File: src/rtl/cpu_types_pkg.sv
// Shared CPU-side types: word, RAM handshake state, arbiter FSM state.
package cpu_types_pkg;

  localparam int unsigned NREQ_DEFAULT = 4;
  localparam int unsigned WORD_W       = 32;

  typedef logic [WORD_W-1:0] word_t;

  typedef enum logic [1:0] {
    FREE   = 2'd0,
    BUSY   = 2'd1,
    ACCESS = 2'd2,
    ERROR  = 2'd3
  } ramstate_t;

  typedef enum logic [1:0] {
    IDLE  = 2'd0,
    GRANT = 2'd1,
    BEAT0 = 2'd2,
    BEAT1 = 2'd3
  } arb_state_t;

  // Index width for n requesters; never zero so single-requester builds still elaborate.
  function automatic int unsigned idx_width(input int unsigned n);
    return (n > 1) ? $clog2(n) : 1;
  endfunction

endpackage

File: src/rtl/rr_select.sv
// Combinational round-robin picker: first set request at or after rr, wrapping.
module rr_select
  import cpu_types_pkg::*;
#(
  parameter int unsigned NREQ = NREQ_DEFAULT,
  localparam int unsigned IDXW = idx_width(NREQ)
) (
  input  logic [NREQ-1:0] req,
  input  logic [IDXW-1:0] rr,
  output logic [IDXW-1:0] owner,
  output logic            valid
);

  logic [IDXW-1:0] cand;

  // Scan requesters starting at rr; the first hit wins and later hits are ignored.
  always_comb begin
    owner = '0;
    valid = 1'b0;
    cand  = '0;
    for (int unsigned i = 0; i < NREQ; i++) begin
      cand = IDXW'((32'(rr) + i) % NREQ);
      if (!valid && req[cand]) begin
        valid = 1'b1;
        owner = cand;
      end
    end
  end

endmodule

File: src/rtl/mem_arbiter.sv
// Round-robin arbiter sharing one single-port RAM between NREQ requesters,
// supporting single-word and two-word block transfers.
module mem_arbiter
  import cpu_types_pkg::*;
#(
  parameter int unsigned NREQ = NREQ_DEFAULT
) (
  input  logic                CLK,
  input  logic                RST,
  input  logic [NREQ-1:0]     req,
  input  logic [NREQ-1:0]     wen,
  input  logic [NREQ-1:0]     blk,
  input  word_t [NREQ-1:0]    addr,
  input  word_t [NREQ-1:0]    wdata,
  output logic [NREQ-1:0]     rwait,
  output word_t               rdata,
  output logic                beat,
  output logic                err,
  output logic                ramREN,
  output logic                ramWEN,
  output word_t               ramaddr,
  output word_t               ramstore,
  input  word_t               ramload,
  input  ramstate_t           ramstate
);

  localparam int unsigned IDXW = idx_width(NREQ);

  arb_state_t      state_q, state_d;
  logic [IDXW-1:0] owner_q, owner_d;
  logic [IDXW-1:0] rr_q, rr_d;
  logic [IDXW-1:0] rr_next;
  logic [IDXW-1:0] pick;
  logic            pick_valid;
  logic            own_req;
  logic            in_beat;

  rr_select #(.NREQ(NREQ)) u_rr_select (
    .req   (req),
    .rr    (rr_q),
    .owner (pick),
    .valid (pick_valid)
  );

  assign own_req = req[owner_q];
  assign in_beat = (state_q == BEAT0) || (state_q == BEAT1);
  assign rr_next = (owner_q == IDXW'(NREQ - 1)) ? '0 : IDXW'(owner_q + 1'b1);
  assign rdata   = ramload;

  // State, owner and round-robin pointer registers.
  always_ff @(posedge CLK or posedge RST) begin
    if (RST) begin
      state_q <= IDLE;
      owner_q <= '0;
      rr_q    <= '0;
    end else begin
      state_q <= state_d;
      owner_q <= owner_d;
      rr_q    <= rr_d;
    end
  end

  // Next-state, pointer update and RAM/requester handshake outputs.
  always_comb begin
    state_d  = state_q;
    owner_d  = owner_q;
    rr_d     = rr_q;
    rwait    = req;
    ramREN   = 1'b0;
    ramWEN   = 1'b0;
    ramaddr  = '0;
    ramstore = '0;
    err      = 1'b0;
    beat     = (state_q == BEAT1);

    case (state_q)
      IDLE: begin
        if (pick_valid) begin
          owner_d = pick;
          state_d = GRANT;
        end
      end

      GRANT: begin
        if (!own_req) begin
          state_d = IDLE;
          rr_d    = rr_next;
        end else begin
          state_d = BEAT0;
        end
      end

      BEAT0, BEAT1: begin
        if (!own_req) begin
          state_d = IDLE;
          rr_d    = rr_next;
        end else begin
          case (ramstate)
            ACCESS: begin
              if ((state_q == BEAT0) && blk[owner_q]) begin
                state_d = BEAT1;
              end else begin
                state_d = IDLE;
                rr_d    = rr_next;
              end
            end
            ERROR: begin
              state_d = IDLE;
              rr_d    = rr_next;
            end
            default: ;
          endcase
        end
      end

      default: state_d = IDLE;
    endcase

    // Drive the RAM only while the owner still holds its request.
    if (in_beat) begin
      ramaddr  = addr[owner_q] + ((state_q == BEAT1) ? 32'd4 : 32'd0);
      ramstore = wdata[owner_q];
      if (own_req) begin
        ramREN = ~wen[owner_q];
        ramWEN = wen[owner_q];
        if (ramstate == ACCESS) begin
          rwait[owner_q] = 1'b0;
        end else if (ramstate == ERROR) begin
          rwait[owner_q] = 1'b0;
          err            = 1'b1;
        end
      end
    end
  end

endmodule
File: config.mk
export PLATFORM = asap7
export DESIGN_NAME = mem_arbiter
export DESIGN_NICKNAME = d
export VERILOG_FILES = /design/src/rtl/cpu_types_pkg.sv /design/src/rtl/rr_select.sv /design/src/rtl/mem_arbiter.sv
export SDC_FILE = /design/constraint.sdc
export NUM_CORES = 1
export LEC_CHECK = 0
export BUFFER_PORTS_ARGS = -buffer_cell BUFx2_ASAP7_75t_R
export CAP_MARGIN = 0
export CORE_ASPECT_RATIO = 2
export CORE_MARGIN = 2.5
export CORE_UTILIZATION = 41
export CORNER = TC
export CTS_BUF_LIST = BUFx4_ASAP7_75t_R
export DETAILED_ROUTE_END_ITERATION = 16
export HOLD_SLACK_MARGIN = 6.0
export PLACE_DENSITY = 0.81
export SYNTH_ARGS = -nofsm -noshare
export SYNTH_HDL_FRONTEND = slang
export SYNTH_SLANG_ARGS = --single-unit
export TNS_END_PERCENT = 5
File: constraint.sdc
# times in ps, capacitances in fF
create_clock -name CLK -period 820 [get_ports CLK]
set_input_delay 164 -clock CLK [delete_from_list [all_inputs] [get_ports CLK]]
set_output_delay 164 -clock CLK [all_outputs]
set_load 1 [all_outputs]
# Yosys cells after proc, flatten, opt, wreduce, memory -nomap -nowiden
# Index checks and enable logic that the tools add are counted.
# word_totals
ff_bits	6
word_cells	97
input_bits	304
output_inout_bits	104
# classes
muxes	55
n_addsub	5
order_cmp	6
bitwise_logic	3
reduce_logical	15
eq_ne	10
# op_table
cell	n
$bmux W32 S2	2
$mux W32	4
$add A32 B3 Y32	1
$mux W2	12
$mux W1	20
$mux W4	4
$lt A2 B3 Y1 const B	5
$bmux W1 S2	7
$pmux W2 S2	3
$eq A2 B2 Y1 const B	5
$ne A4 B4 Y1 const B	2
$pmux W2 S3	1
$logic_and A1 B1 Y1	5
$add A2 B1 Y2 const B	2
$add A2 B2 Y2 const B	2
$and A4 B4 Y4	1
$ne A2 B2 Y1 const B	2
$not A4 Y4	1
$reduce_and A2 Y1	2
$reduce_and A4 Y1	1
$logic_not A1 Y1	3
$mux W3	1
$demux W1 S2	1
$eq A2 B1 Y1 const B	1
6 further kinds	6

# Longest topological paths before layout
# Gate-level depths: netlist of the first run.
# logic_depth
depth_word	14
ltp_mapped	10
ltp_nobuf	7

# By module
# Synthesis of the first run repeated with hierarchy kept, for this count alone.
# hier_totals
hier_cells	696
area_unflattened_um2	65.143
# modules_own_cells
module	area_per_inst_um2	n_inst	seq_area_each_um2	cells_each
mem_arbiter	63.948	1	2.274	683
rr_select	1.196	1	0.000	13

# Worst setup path after synthesis of the first run
# Ideal clock, no wire load.
# synth_timing
path_kind	input to output
start	input port addr[5] (netlist name)
end	output port ramaddr[24]
path_stages	8
path_slack_ps	230.6
t_required_ps	656.0
arrival_time_ps	425.4
path_buffers	1
cell_sequence	NAND2x1 > OA211x2 > OR4x1 > OR4x1 > BUFx3 > OR4x1 > OA21x2 > OA21x2
# synth_between
elab_chain_len	4
# synth_rtl
element	line_no	source
from (decl)	mem_arbiter.sv:13	input word_t [NREQ-1:0] addr,
$bmux W32 S2	mem_arbiter.sv:121	ramaddr = addr[owner_q] + ((state_q == BEAT1) ? 32'd4 : 32'd0);
$mux W32 (implied by the code)	mem_arbiter.sv:121	
$add A32 B3 Y32	mem_arbiter.sv:121	
$mux W32	mem_arbiter.sv:120	if (in_beat) begin
to (decl)	mem_arbiter.sv:21	output word_t ramaddr,
# Every way passes these cells. The select of a mux whose other input is x is not followed.

# Worst setup path in the final report of the first run
# layout_timing
start	register owner_q[1]
end	output port ramaddr[27]
# layout_between
elab_chain_len	4
# layout_rtl
element	line_no	source
from (decl)	mem_arbiter.sv:30	logic [IDXW-1:0] owner_q, owner_d;
from (signal assigned)	mem_arbiter.sv:58	owner_q <= owner_d;
$bmux W32 S2	mem_arbiter.sv:121	
$mux W32 (implied by the code)	mem_arbiter.sv:121	
$add A32 B3 Y32	mem_arbiter.sv:121	
$mux W32	mem_arbiter.sv:120	
# Every way passes these cells. The select of a mux whose other input is x is not followed.

==> results of run 1 <==
==> metrics by stage <==
stage,setup WS [ps],hold slack (ps),cells,instance area [um^2],utilization (%)
3_5_place_dp,124.8,82.08,1102,88.72,56.74
5_1_grt,78.06,84.64,1105,89.03,56.93
4_1_cts,107.3,82.33,1105,89.03,56.93
6_report,91.47,82.49,1105,89.03,56.93
3_3_place_gp,126.2,79.96,1102,88.72,56.74
2_1_floorplan,230.7,75.83,712,65.90,-
==> state kept, by name (all words and copies together), names as in the netlist <==
register and flops:
rr_q 2, state_q 2, owner_q 2
==> cells in the mapped netlist (10+ instances only) <==
cell type and n:
OA211x2 88, INVx1 67, OR3x1 12, NOR2x1 20, AND2x2 93, OR5x1 14
XOR2x2 10, OA21x2 14, OAI21x1 15, NAND2x1 64, OR2x2 64, BUFx2 81
OR4x1 29, AO21x1 89
==> routing by layer <==
metal	routed length, um	GRT usage, %	up-vias	part of all wire, %
M7	0	0	-	0
M6	1	0.05815	2	0.034
M5	430	9.293	6	15
M4	595	9.781	260	20
M3	1206	18.62	624	41
M2	683	14.43	3661	23
M1	-	-	2931	-
==> cell type report <==
cell class                      count  area [um^2]
Clock buffer                        3       0.3062
Tie cell                            6       0.2624
Multi-Input combinational cell    544        53.71
Fill cell                         938        67.35
Timing Repair Buffer              349        25.70
Sequential cell                     6        2.274
Inverter                           67        2.974
Tap cell                          130        3.791
==> power by group <==
group	internal (W)	leakage [nW]	switching (W)
sequential	0.0000154	1.07	0.00000707
clock	0.00000651	0.358	0.00000315
combinational	0.000302	72.8	0.000284
total	0.000324	74.2	0.000294
==> cells in the final DEF, fill, tap and decap left out <==
cell,count
NOR3x1,4
BUFx3,4
XOR2x2,10
OA22x2,1
BUFx10,1
XNOR2x2,8
OA211x2,88
OAI22x1,1
AOI22x1,1
OR4x1,29
AND5x1,1
BUFx6f,1
OAI21x1,15
OR4x2,1
AND2x2,93
NAND2x1,64
DFFASRHQNx1,6
AND4x1,1
NOR2x1,20
OA21x2,14
AOI21x1,4
OR3x1,12
TIEHIx1,6
INVx1,64
XNOR2x1,1
AO32x1,1
BUFx4,3
INVx2,3
AO21x1,89
OR5x1,14
AND3x1,8
BUFx2,343
OR2x2,64
==> cells by family after synthesis <==
kind of cell | Yosys count | synth area share (%)
simple gates | 311 | 43.24
compound gates | 214 | 33.87
buf+inv | 156 | 14.69
xor+xnor | 19 | 4.661
flops | 6 | 3.463
other cells | 1 | 0.06659
==> critical path, stage by stage, from the launching register on <==
cell and delay [ps]:
DFFASRHQNx1 69, BUFx10 53, NAND2x1 17, OA211x2 41, OR4x1 45, OR4x1 96, OR4x1 75, OR5x1 57
OAI21x1 10, BUFx2 22
==> worst max path at each step <==
| stage | startpoint | slack, ps | end |
|---|---|---|---|
| 2_1_floorplan | addr[5] | 231 | ramaddr[24] |
| 3_3_place_gp | addr[5] | 126 | ramaddr[27] |
| 3_5_place_dp | addr[5] | 125 | ramaddr[27] |
| 4_1_cts | owner_q[1] | 107 | ramaddr[27] |
| 5_1_grt | owner_q[1] | 78 | ramaddr[27] |
| 6_report | owner_q[1] | 91 | ramaddr[27] |
==> impl_results.rst, run 1 <==
.. list-table::
   :header-rows: 1

   * - Metric
     - Value
   * - Result of the run
     - completed
   * - Post-synthesis average cell area
     - a little over 0.09 um^2
   * - Setup Skew
     - 1.371 ps
   * - Class of the most critical setup path
     - flop to output pin
   * - Net count reported at finish
     - between 1000 and 1500
   * - Mapped Area
     - roughly 66 um^2
   * - Worst hold-check path type
     - flop to flop
   * - Post-detailed-route wirelength per cell
     - roughly 2.6 um
   * - Yosys reg bits
     - 6
   * - Cell type with the largest total area after synthesis
     - OA211x2
   * - Number of remaining DRC errors
     - 0
   * - Total length of routed wires
     - approximately 2900 um
   * - Max Fclk
     - 1373 MHz
   * - Setup tns final
     - 0 ps
   * - Number of stages on the worst hold path
     - 2
   * - Proportion of synthesized flip-flops having asynchronous set or reset
     - between 90% and 100%
   * - Worst skew pair latency
     - around 46 ps
   * - HPWL after detailed placement
     - between 2000 and 3000 um
   * - Initial DRC count
     - ~200
   * - Die footprint
     - roughly 320 um^2
   * - Gate Count Post-Synth
     - between 700 and 800
   * - Power density of the placed cells
     - ~6900 mW/mm^2
   * - Site Rows
     - 65
   * - Top flip-flop cell by instance count after synthesis
     - DFFASRHQNx1
   * - Leading post-synthesis cells by cell area
     - OA211x2, AND2x2, AO21x1, BUFx2, NAND2x1
   * - Total power
     - 0.0006181 W
   * - Clk slew on worst S/H paths
     - ~12 ps
   * - Minimum clock period after layout
     - between 700 and 800 ps
   * - Vias after detailed routing
     - approximately 7500
   * - Number of top-level pins
     - 408
   * - Synthesis-to-finish area growth
     - 35.54%
   * - Pre-antenna DRT Iters
     - 3
   * - Data required time at the worst endpoint
     - approximately 660 ps
   * - Critical Path AT
     - about 560 ps
   * - Element type at the critical path start
     - flop
   * - Number of levels the H-tree was split into
     - 1
   * - Seq/Total Area, Yosys
     - approximately 3.5%
   * - YS warnings
     - 1
   * - Maximum capacitance violations
     - 0
   * - Post-CTS setup repair buffer count
     - 0
   * - Synth top area share
     - 15.63%
   * - Leakage
     - roughly 74 nW
   * - Worst R2R End
     - rr_q[0]
   * - GR Util All Layers
     - 10.41%
   * - Unrepaired setup endpoints after global routing
     - false
   * - # diodes
     - 0
   * - Logic depth of the worst register-to-register path
     - 7
   * - Total count of hold-check failures in the final report
     - 0
   * - Clock sinks
     - 6
   * - Die Y
     - 22.90 um
   * - Post-route clock period utilization
     - about nine tenths
   * - Beginning of the worst hold path
     - rr_q[0]
   * - Number of buffers created by CTS
     - 3
   * - Distinct cell type count of the synthesized netlist
     - 30
   * - Initial standard-cell utilization of the core
     - 42.00%
   * - Fraction of layout cells with a size suffix above 1
     - between 60% and 70%
   * - Vias in the first global route
     - between 7000 and 8000
   * - Per-cell via count in the routed design
     - approximately 6.8
   * - Final number of setup-violating endpoints
     - 0
   * - Maximum clock path buffer count
     - 2
   * - Placer's final routability congestion estimate
     - just under 0.6
   * - Global-route wire length before repair
     - approximately 4100 um
   * - Count of nets left with antenna violations after detail routing
     - 0
   * - PortBufs
     - between 300 and 400
   * - Number of instances resized during post-cts repair
     - 0
   * - Largest net degree at the start of global routing
     - ~110
   * - DIE WIDTH
     - ~14 um
   * - Area of the core region
     - 156.4 um^2
   * - Critical Path Sink Type
     - output pin
   * - Transition at the pin with the smallest max-transition slack
     - 200.9 ps
   * - Cts-stage hold buffer count
     - 0
   * - Clock tree from TritonCTS
     - done
   * - Clock root cell
     - BUFx4
   * - GRT overflow
     - 0
   * - Slew margin rel.
     - 37.22%
   * - Slew Viols, Final
     - 0
   * - Maximum fanout along the worst path
     - approximately 110
   * - Register-to-register setup slack
     - around 440 ps
   * - Destination of the worst hold path
     - rr_q[0]
   * - Launching point of the worst reg2reg path
     - owner_q[1]
   * - Worst IR drop on VDD
     - about 3.3 mV
Note: power is estimated with default switching activity, not from simulation.
==> run 2, diff against run 1 <==
--- a/config.mk
+++ b/config.mk
@@ -5,6 +5,7 @@
 export SDC_FILE = /design/constraint.sdc
 export NUM_CORES = 1
 export LEC_CHECK = 0
+export ABC_AREA = 1
 export BUFFER_PORTS_ARGS = -buffer_cell BUFx2_ASAP7_75t_R
 export CAP_MARGIN = 0
 export CORE_ASPECT_RATIO = 2
@@ -14,7 +15,7 @@
 export CTS_BUF_LIST = BUFx4_ASAP7_75t_R
 export DETAILED_ROUTE_END_ITERATION = 16
 export HOLD_SLACK_MARGIN = 6.0
-export PLACE_DENSITY = 0.81
+export PLACE_DENSITY = 0.74
 export SYNTH_ARGS = -nofsm -noshare
 export SYNTH_HDL_FRONTEND = slang
 export SYNTH_SLANG_ARGS = --single-unit
==> impl_results.rst, run 2 <==
.. list-table::
   :header-rows: 1

   * - Metric
     - Value
   * - Initial DRC count
     - roughly 240
   * - Number of levels the H-tree was split into
     - 1
   * - Seq pwr share
     - under 10%
   * - Clock Power Share
     - approximately 1.3%
   * - # diodes
     - 0
   * - Critical Path Sink Type
     - output pin
   * - Number of remaining DRC errors
     - 0
   * - Synth top area share
     - 20.76%
   * - Place WS
     - about 210 ps
   * - Largest registers in the final layout
     - owner_q: 2 flops, rr_q: 2 flops, state_q: 2 flops
   * - Synthesis-to-finish area growth
     - 24.86%
   * - Yosys reg bits
     - 6
   * - Post-route clock period utilization
     - between 80% and 90%
   * - Number of instances resized during post-cts repair
     - 0
   * - Clk slew on worst S/H paths
     - ~12 ps
   * - Clock tree from TritonCTS
     - done
   * - Internal power component
     - between 0.0002 and 0.0003 W
   * - Vias after detailed routing
     - slightly above 9000
   * - Slew margin rel.
     - 27.78%
   * - GR Layer Usage M4
     - 8.237%
   * - Maximum clock path buffer count
     - 2
   * - Unrepaired setup endpoints after global routing
     - false
   * - Grt M2 use
     - 14.81%
   * - Distinct cell type count of the synthesized netlist
     - 32
   * - Largest net degree at the start of global routing
     - 91
   * - Clock root cell
     - BUFx4
   * - Final number of setup-violating endpoints
     - 0
   * - Initial standard-cell utilization of the core
     - approximately two fifths
   * - Seq/Total Area, Yosys
     - 2.442%
   * - Most common library cells after synthesis
     - NAND2x1, NOR2x1, INVx1
   * - Element type at the critical path start
     - flop
   * - Worst skew pair latency
     - 45 ps
   * - Minimum clock period after layout
     - approximately 700 ps
   * - Number of top-level pins
     - slightly above 400
   * - Total count of hold-check failures in the final report
     - 0
   * - Data required time at the worst endpoint
     - roughly 660 ps
   * - Vias in the first global route
     - roughly 9100
   * - Setup tns final
     - 0 ps
   * - M3 Usage GRT
     - between 20% and 30%
   * - Post-CTS setup repair buffer count
     - 0
   * - GR Util All Layers
     - between 10% and 20%
   * - Post-synthesis average cell area
     - ~0.096 um^2
   * - Per-cell via count in the routed design
     - roughly 6.6
   * - YS warnings
     - 1
   * - Most frequent cell after synthesis
     - NAND2x1
   * - Post-detailed-route wirelength per cell
     - roughly 2.7 um
   * - Slew Viols, Final
     - 0
   * - Site Rows
     - just under 80
   * - Most frequent cells in the layout
     - BUFx2, NAND2x1, NOR2x1, INVx1, OAI21x1
   * - Area of the core region
     - 222.9 um^2
   * - Count of placed standard cells including taps
     - approximately 1400
   * - Net count reported at finish
     - 1551
   * - Total power
     - around 0.00073 W
   * - Top flip-flop cell by instance count after synthesis
     - DFFASRHQNx1
   * - GRT overflow
     - 0
   * - Transition at the pin with the smallest max-transition slack
     - between 200 and 250 ps
   * - Setup slack of the critical path after layout
     - 131.6 ps
   * - Worst hold slack
     - approximately 68 ps
   * - Top cell family by delay on the critical path
     - simple AND/OR/NAND/NOR gates
   * - HPWL after detailed placement
     - ~3400 um
   * - Setup Skew
     - 1.323 ps
   * - Die footprint
     - 412.0 um^2
   * - Worst IR drop on VDD
     - just under 4 mV
   * - Maximum fanout along the worst path
     - 90
   * - Most common cell after layout, fill and taps aside
     - BUFx2
   * - Max Fclk
     - approximately 1500 MHz
   * - Count of nets left with antenna violations after detail routing
     - 0
   * - Total length of routed wires
     - 3713 um
   * - Maximum cell stage delay along the critical path
     - approximately 95 ps
   * - Result of the run
     - completed
   * - Pre-antenna DRT Iters
     - 4
   * - Die Y
     - roughly 26 um
   * - Global-route wire length before repair
     - 5257 um
   * - Global-route layer with the greatest usage
     - M3
   * - Worst hold-check path type
     - flop to flop
   * - Number of buffers created by CTS
     - 3
   * - FILL cells
     - ~1300
   * - Clock sinks
     - 6
   * - Cell Count, Final, Fillers Out
     - 1401
   * - Mapped Area
     - between 90 and 100 um^2
   * - Placer's final routability congestion estimate
     - roughly 0.66
   * - Gate power share
     - between 90% and 100%
   * - Sum of buffers and inverters on the critical path
     - 2
   * - Area of the multi-input gates
     - slightly below 80 um^2
   * - Most used cell along the critical path
     - NOR2x1
   * - Footprint of the flip-flops and latches
     - ~2.3 um^2
   * - Cts-stage hold buffer count
     - 0
   * - Maximum capacitance violations
     - 0
   * - Power spent charging and discharging nets
     - approximately 0.00045 W
   * - Leakage
     - roughly 86 nW
   * - Fraction of layout cells with a size suffix above 1
     - a little under two fifths
   * - Cell type with the largest total area after synthesis
     - NAND2x1
   * - Cells traversed along the worst timing path
     - BUFx6f > NAND2x1 > AOI21x1 > NOR2x1 > NOR2x1 > NAND2x1 > NOR2x1 > NAND3x1 > AND2x2 > NOR2x2 > BUFx2
   * - Gate Count Post-Synth
     - 972
   * - Power density of the placed cells
     - ~6300 mW/mm^2
   * - PortBufs
     - between 300 and 400
   * - Critical Path AT
     - 524 ps
   * - Master of the slowest instance on the critical path
     - DFFASRHQNx1
   * - Class of the most critical setup path
     - flop to output pin
   * - Leading post-synthesis cells by cell area
     - NAND2x1, NOR2x1, AO22x1, OAI21x1, AOI21x1
   * - Proportion of synthesized flip-flops having asynchronous set or reset
     - 100.0%
   * - Switching Share
     - just over 60%
   * - DIE WIDTH
     - 15.66 um
run 2: path summary, 6_finish.rpt:
path,start,end,slack [ps],cells after the start
max in group asynchronous,RST,owner_q[1],678,2
min in group asynchronous,RST,rr_q[1],129,2
hold / removal,rr_q[1],rr_q[1],68,1
hold reg to reg,rr_q[1],rr_q[1],68,1
setup reg to reg,owner_q[0],state_q[0],338,10
setup / recovery,owner_q[0],ramaddr[21],132,11
run 2: layout make-up:
| class | instances | share of cell area (%) |
|---|---|---|
| Multi-Input combinational cell | 766 | 67.11 |
| Sequential cell | 6 | 1.956 |
| Clock buffer | 3 | 0.2633 |
| Tie cell | 6 | 0.2257 |
| Tap cell | 156 | 3.912 |
| Inverter | 113 | 4.325 |
| Timing Repair Buffer | 351 | 22.20 |
run 2: power groups by stage:
stage                     combinational (W)   clock [W]  sequential [W]
after floorplan                    0.000617           0       0.0000195
after global placement             0.000693           0       0.0000264
after detailed placement           0.000697           0       0.0000265
after CTS                          0.000698  0.00000983       0.0000264
after global routing               0.000731   0.0000104       0.0000270
final                              0.000697  0.00000962       0.0000263
run 2: routing by layer:
| metal | vias to the layer above | routed length [um] | part of all wire [%] |
|---|---|---|---|
| M7 | - | 0 | 0 |
| M4 | 251 | 635 | 17 |
| M5 | 6 | 424 | 11 |
| M2 | 4683 | 923 | 25 |
| M3 | 719 | 1729 | 47 |
| M6 | 0 | 0 | 0 |
| M1 | 3645 | - | - |
run 2: cell families (layout without fill, tap and decap cells):
group | Yosys count | in the layout | synth area share, %
other | 1 | 6 | 0.04696
XOR/XNOR | 6 | 6 | 1.033
AO/OA/AOI/OAI | 277 | 277 | 35.02
buffers and inverters | 199 | 467 | 13.71
flip-flops | 6 | 6 | 2.442
AND/OR/NAND/NOR | 483 | 483 | 47.75
run 2: metrics by stage:
stage | util (%) | cell area, um^2
3_3_place_gp | 52.03 | 116.0
6_report | 52.17 | 116.3
2_1_floorplan | - | 93.36
5_1_grt | 52.17 | 116.3
4_1_cts | 52.17 | 116.3
3_5_place_dp | 52.03 | 116.0
==> run 3, diff against run 2 <==
--- a/config.mk
+++ b/config.mk
@@ -15,7 +15,7 @@
 export CTS_BUF_LIST = BUFx4_ASAP7_75t_R
 export DETAILED_ROUTE_END_ITERATION = 16
 export HOLD_SLACK_MARGIN = 6.0
-export PLACE_DENSITY = 0.74
+export PLACE_DENSITY = 0.77
 export SYNTH_ARGS = -nofsm -noshare
 export SYNTH_HDL_FRONTEND = slang
 export SYNTH_SLANG_ARGS = --single-unit
==> constraint.sdc (replaced) <==
# times in ps, capacitances in fF
create_clock -name CLK -period 590 [get_ports CLK]
set_input_delay 118 -clock CLK [delete_from_list [all_inputs] [get_ports CLK]]
set_output_delay 118 -clock CLK [all_outputs]
set_load 1 [all_outputs]
==> impl_results.rst, run 3 (synthesis results as in run 2) <==
.. list-table::
   :header-rows: 1

   * - Metric
     - Value
   * - Maximum capacitance violations
     - 0
   * - GRT overflow
     - 0
   * - Placer's final routability congestion estimate
     - between 0.6 and 0.7
   * - Total length of routed wires
     - approximately 3800 um
   * - Total count of hold-check failures in the final report
     - 0
   * - Logic depth of the worst register-to-register path
     - 11
   * - Largest registers in the final layout
     - owner_q: 2 flops, rr_q: 2 flops, state_q: 2 flops
   * - GR Util All Layers
     - 10.65%
   * - Critical Path AT
     - 476 ps
   * - # diodes
     - 0
   * - HPWL after detailed placement
     - approximately 3400 um
   * - Most frequent cells in the layout
     - BUFx2, NAND2x1, NOR2x1, INVx1, OAI21x1
   * - Worst IR drop on VDD
     - roughly 3.7 mV
   * - Launching point of the worst reg2reg path
     - owner_q[1]
   * - Die footprint
     - slightly above 400 um^2
   * - Number of stages on the worst hold path
     - 1
   * - Setup slack of the critical path after layout
     - -4.041 ps
   * - Clock sinks
     - 6
   * - Max Fclk
     - 1683 MHz
   * - Number of top-level pins
     - 408
   * - Top cell family by delay on the critical path
     - simple AND/OR/NAND/NOR gates
   * - Place WS
     - between 40 and 50 ps
   * - Leakage
     - 88.75 nW
   * - Vias in the first global route
     - 9277
   * - Worst hold slack
     - between 60 and 70 ps
   * - Setup Skew
     - around 1.7 ps
   * - Synthesis-to-finish area growth
     - 27.07%
   * - Transition at the pin with the smallest max-transition slack
     - between 100 and 150 ps
   * - Post-detailed-route wirelength per cell
     - between 2 and 3 um
   * - Initial DRC count
     - roughly 210
   * - Fraction of layout cells with a size suffix above 1
     - between 30% and 40%
   * - Destination of the worst hold path
     - rr_q[1]
   * - Clk slew on worst S/H paths
     - between 10 and 15 ps
   * - Count of placed standard cells including taps
     - 1406
   * - Slew margin rel.
     - between 60 and 70%
   * - Number of remaining DRC errors
     - 0
   * - Beginning of the worst hold path
     - rr_q[1]
   * - Pre-antenna DRT Iters
     - 4
   * - Area of the core region
     - about 220 um^2
   * - Result of the run
     - finished with violations
   * - Failing checks
     - setup timing
   * - Minimum clock period after layout
     - about 590 ps
   * - Initial standard-cell utilization of the core
     - roughly two fifths
   * - Unrepaired setup endpoints after global routing
     - true
   * - Per-cell via count in the routed design
     - about 6.7
   * - Register-to-register setup slack
     - roughly 140 ps
   * - Post-Place Cell Area
     - between 100 and 150 um^2
   * - Site Rows
     - between 70 and 80
   * - Largest net degree at the start of global routing
     - 65
   * - Vias after detailed routing
     - about 9500
   * - Final Instance Area
     - about 120 um^2
   * - DIE WIDTH
     - about 16 um
   * - Class of the most critical setup path
     - flop to output pin
   * - Net count reported at finish
     - ~1600
   * - Master of the slowest instance on the critical path
     - DFFASRHQNx1
   * - Worst skew pair latency
     - 46 ps
   * - Clock root cell
     - BUFx4
   * - Data required time at the worst endpoint
     - about 470 ps
   * - Cts-stage hold buffer count
     - 0
   * - Power density of the placed cells
     - between 8000 and 9000 mW/mm^2
   * - Cells traversed along the worst timing path
     - BUFx24 > AND2x6 > NAND2x1 > NAND2x1 > OAI21x1 > NOR2x2 > NAND2x2 > NOR2x2 > XOR2x2 > NOR2x1 > BUFx2
   * - Number of levels the H-tree was split into
     - 1
   * - Most common cell after layout, fill and taps aside
     - BUFx2
   * - FILL cells
     - 1302
   * - Die Y
     - 26.31 um
   * - Sum of buffers and inverters on the critical path
     - 2
   * - Slew Viols, Final
     - 0
   * - Global-route wire length before repair
     - 5400 um
   * - Maximum cell stage delay along the critical path
     - ~74 ps
   * - Critical Path Sink Type
     - output pin
   * - Cell Count, Final, Fillers Out
     - 1414
   * - Clock tree from TritonCTS
     - done
   * - Count of nets left with antenna violations after detail routing
     - 0
   * - Post-route clock period utilization
     - 100.7%
   * - PortBufs
     - 343
   * - Worst hold-check path type
     - flop to flop
   * - Maximum clock path buffer count
     - 2
   * - Number of buffers created by CTS
     - 3
   * - Worst R2R End
     - state_q[0]
   * - Element type at the critical path start
     - flop
   * - Final number of setup-violating endpoints
     - 1
   * - Maximum fanout along the worst path
     - 65
   * - Final core utilization
     - about 53%
## run 3: metrics by stage
| stage | TNS [ps] | power (W) |
|---|---|---|
| 4_1_cts | -4.863 | 0.001042 |
| 3_5_place_dp | 0 | 0.001016 |
| 2_1_floorplan | 0 | 0.0008847 |
| 5_1_grt | -16.29 | 0.001097 |
| 3_3_place_gp | 0 | 0.001007 |
| 6_report | -4.041 | 0.001054 |
## run 3: what timing repair did
item	in CTS	in global routing
gates resized for setup	1	5
gates cloned	1	1
pin swaps	0	2
endpoints found under the setup margin	2	26
setup buffers	0	3
## run 3: how the worst max path moves through the flow
stage	slack, ps	end	cells after the start	startpoint
finish	-4	ramaddr[10]	11	owner_q[0]
global route	-9	ramaddr[10]	11	owner_q[0]
CTS	-5	ramaddr[10]	11	owner_q[0]
detailed placement	41	ramaddr[10]	11	owner_q[0]
global placement	47	ramaddr[10]	11	owner_q[0]
floorplan	148	ramaddr[21]	11	owner_q[0]
## run 3: cell type report
| class | count | area [um^2] | share of cell area [%] |
|---|---|---|---|
| tie cells | 6 | 0.2624 | 0.2218 |
| well taps | 156 | 4.549 | 3.844 |
| clock buffers | 3 | 0.3062 | 0.2587 |
| multi-input cells | 767 | 78.34 | 66.19 |
| flip-flops and latches | 6 | 2.274 | 1.922 |
| inverters | 113 | 5.045 | 4.263 |
| repair buffers | 363 | 27.57 | 23.30 |
## run 3: routing by layer
layer | wire length (um) | vias to the layer above | global-route usage (%)
M1 | - | 3672 | -
M2 | 936 | 4810 | 15.18
M3 | 1704 | 753 | 20.78
M4 | 698 | 279 | 8.875
M5 | 485 | 12 | 7.824
M6 | 1 | 4 | 0.02965
M7 | 5 | - | 0.1212
## run 3: where the power goes
group | leakage, nW | total (W) | switching (W) | internal, W
Clock | 0.358 | 0.0000137 | 0.00000465 | 0.00000906
Combinational | 87.4 | 0.00101 | 0.000632 | 0.000373
Sequential | 1.04 | 0.0000345 | 0.0000132 | 0.0000213
Total | 88.8 | 0.00105 | 0.000650 | 0.000404
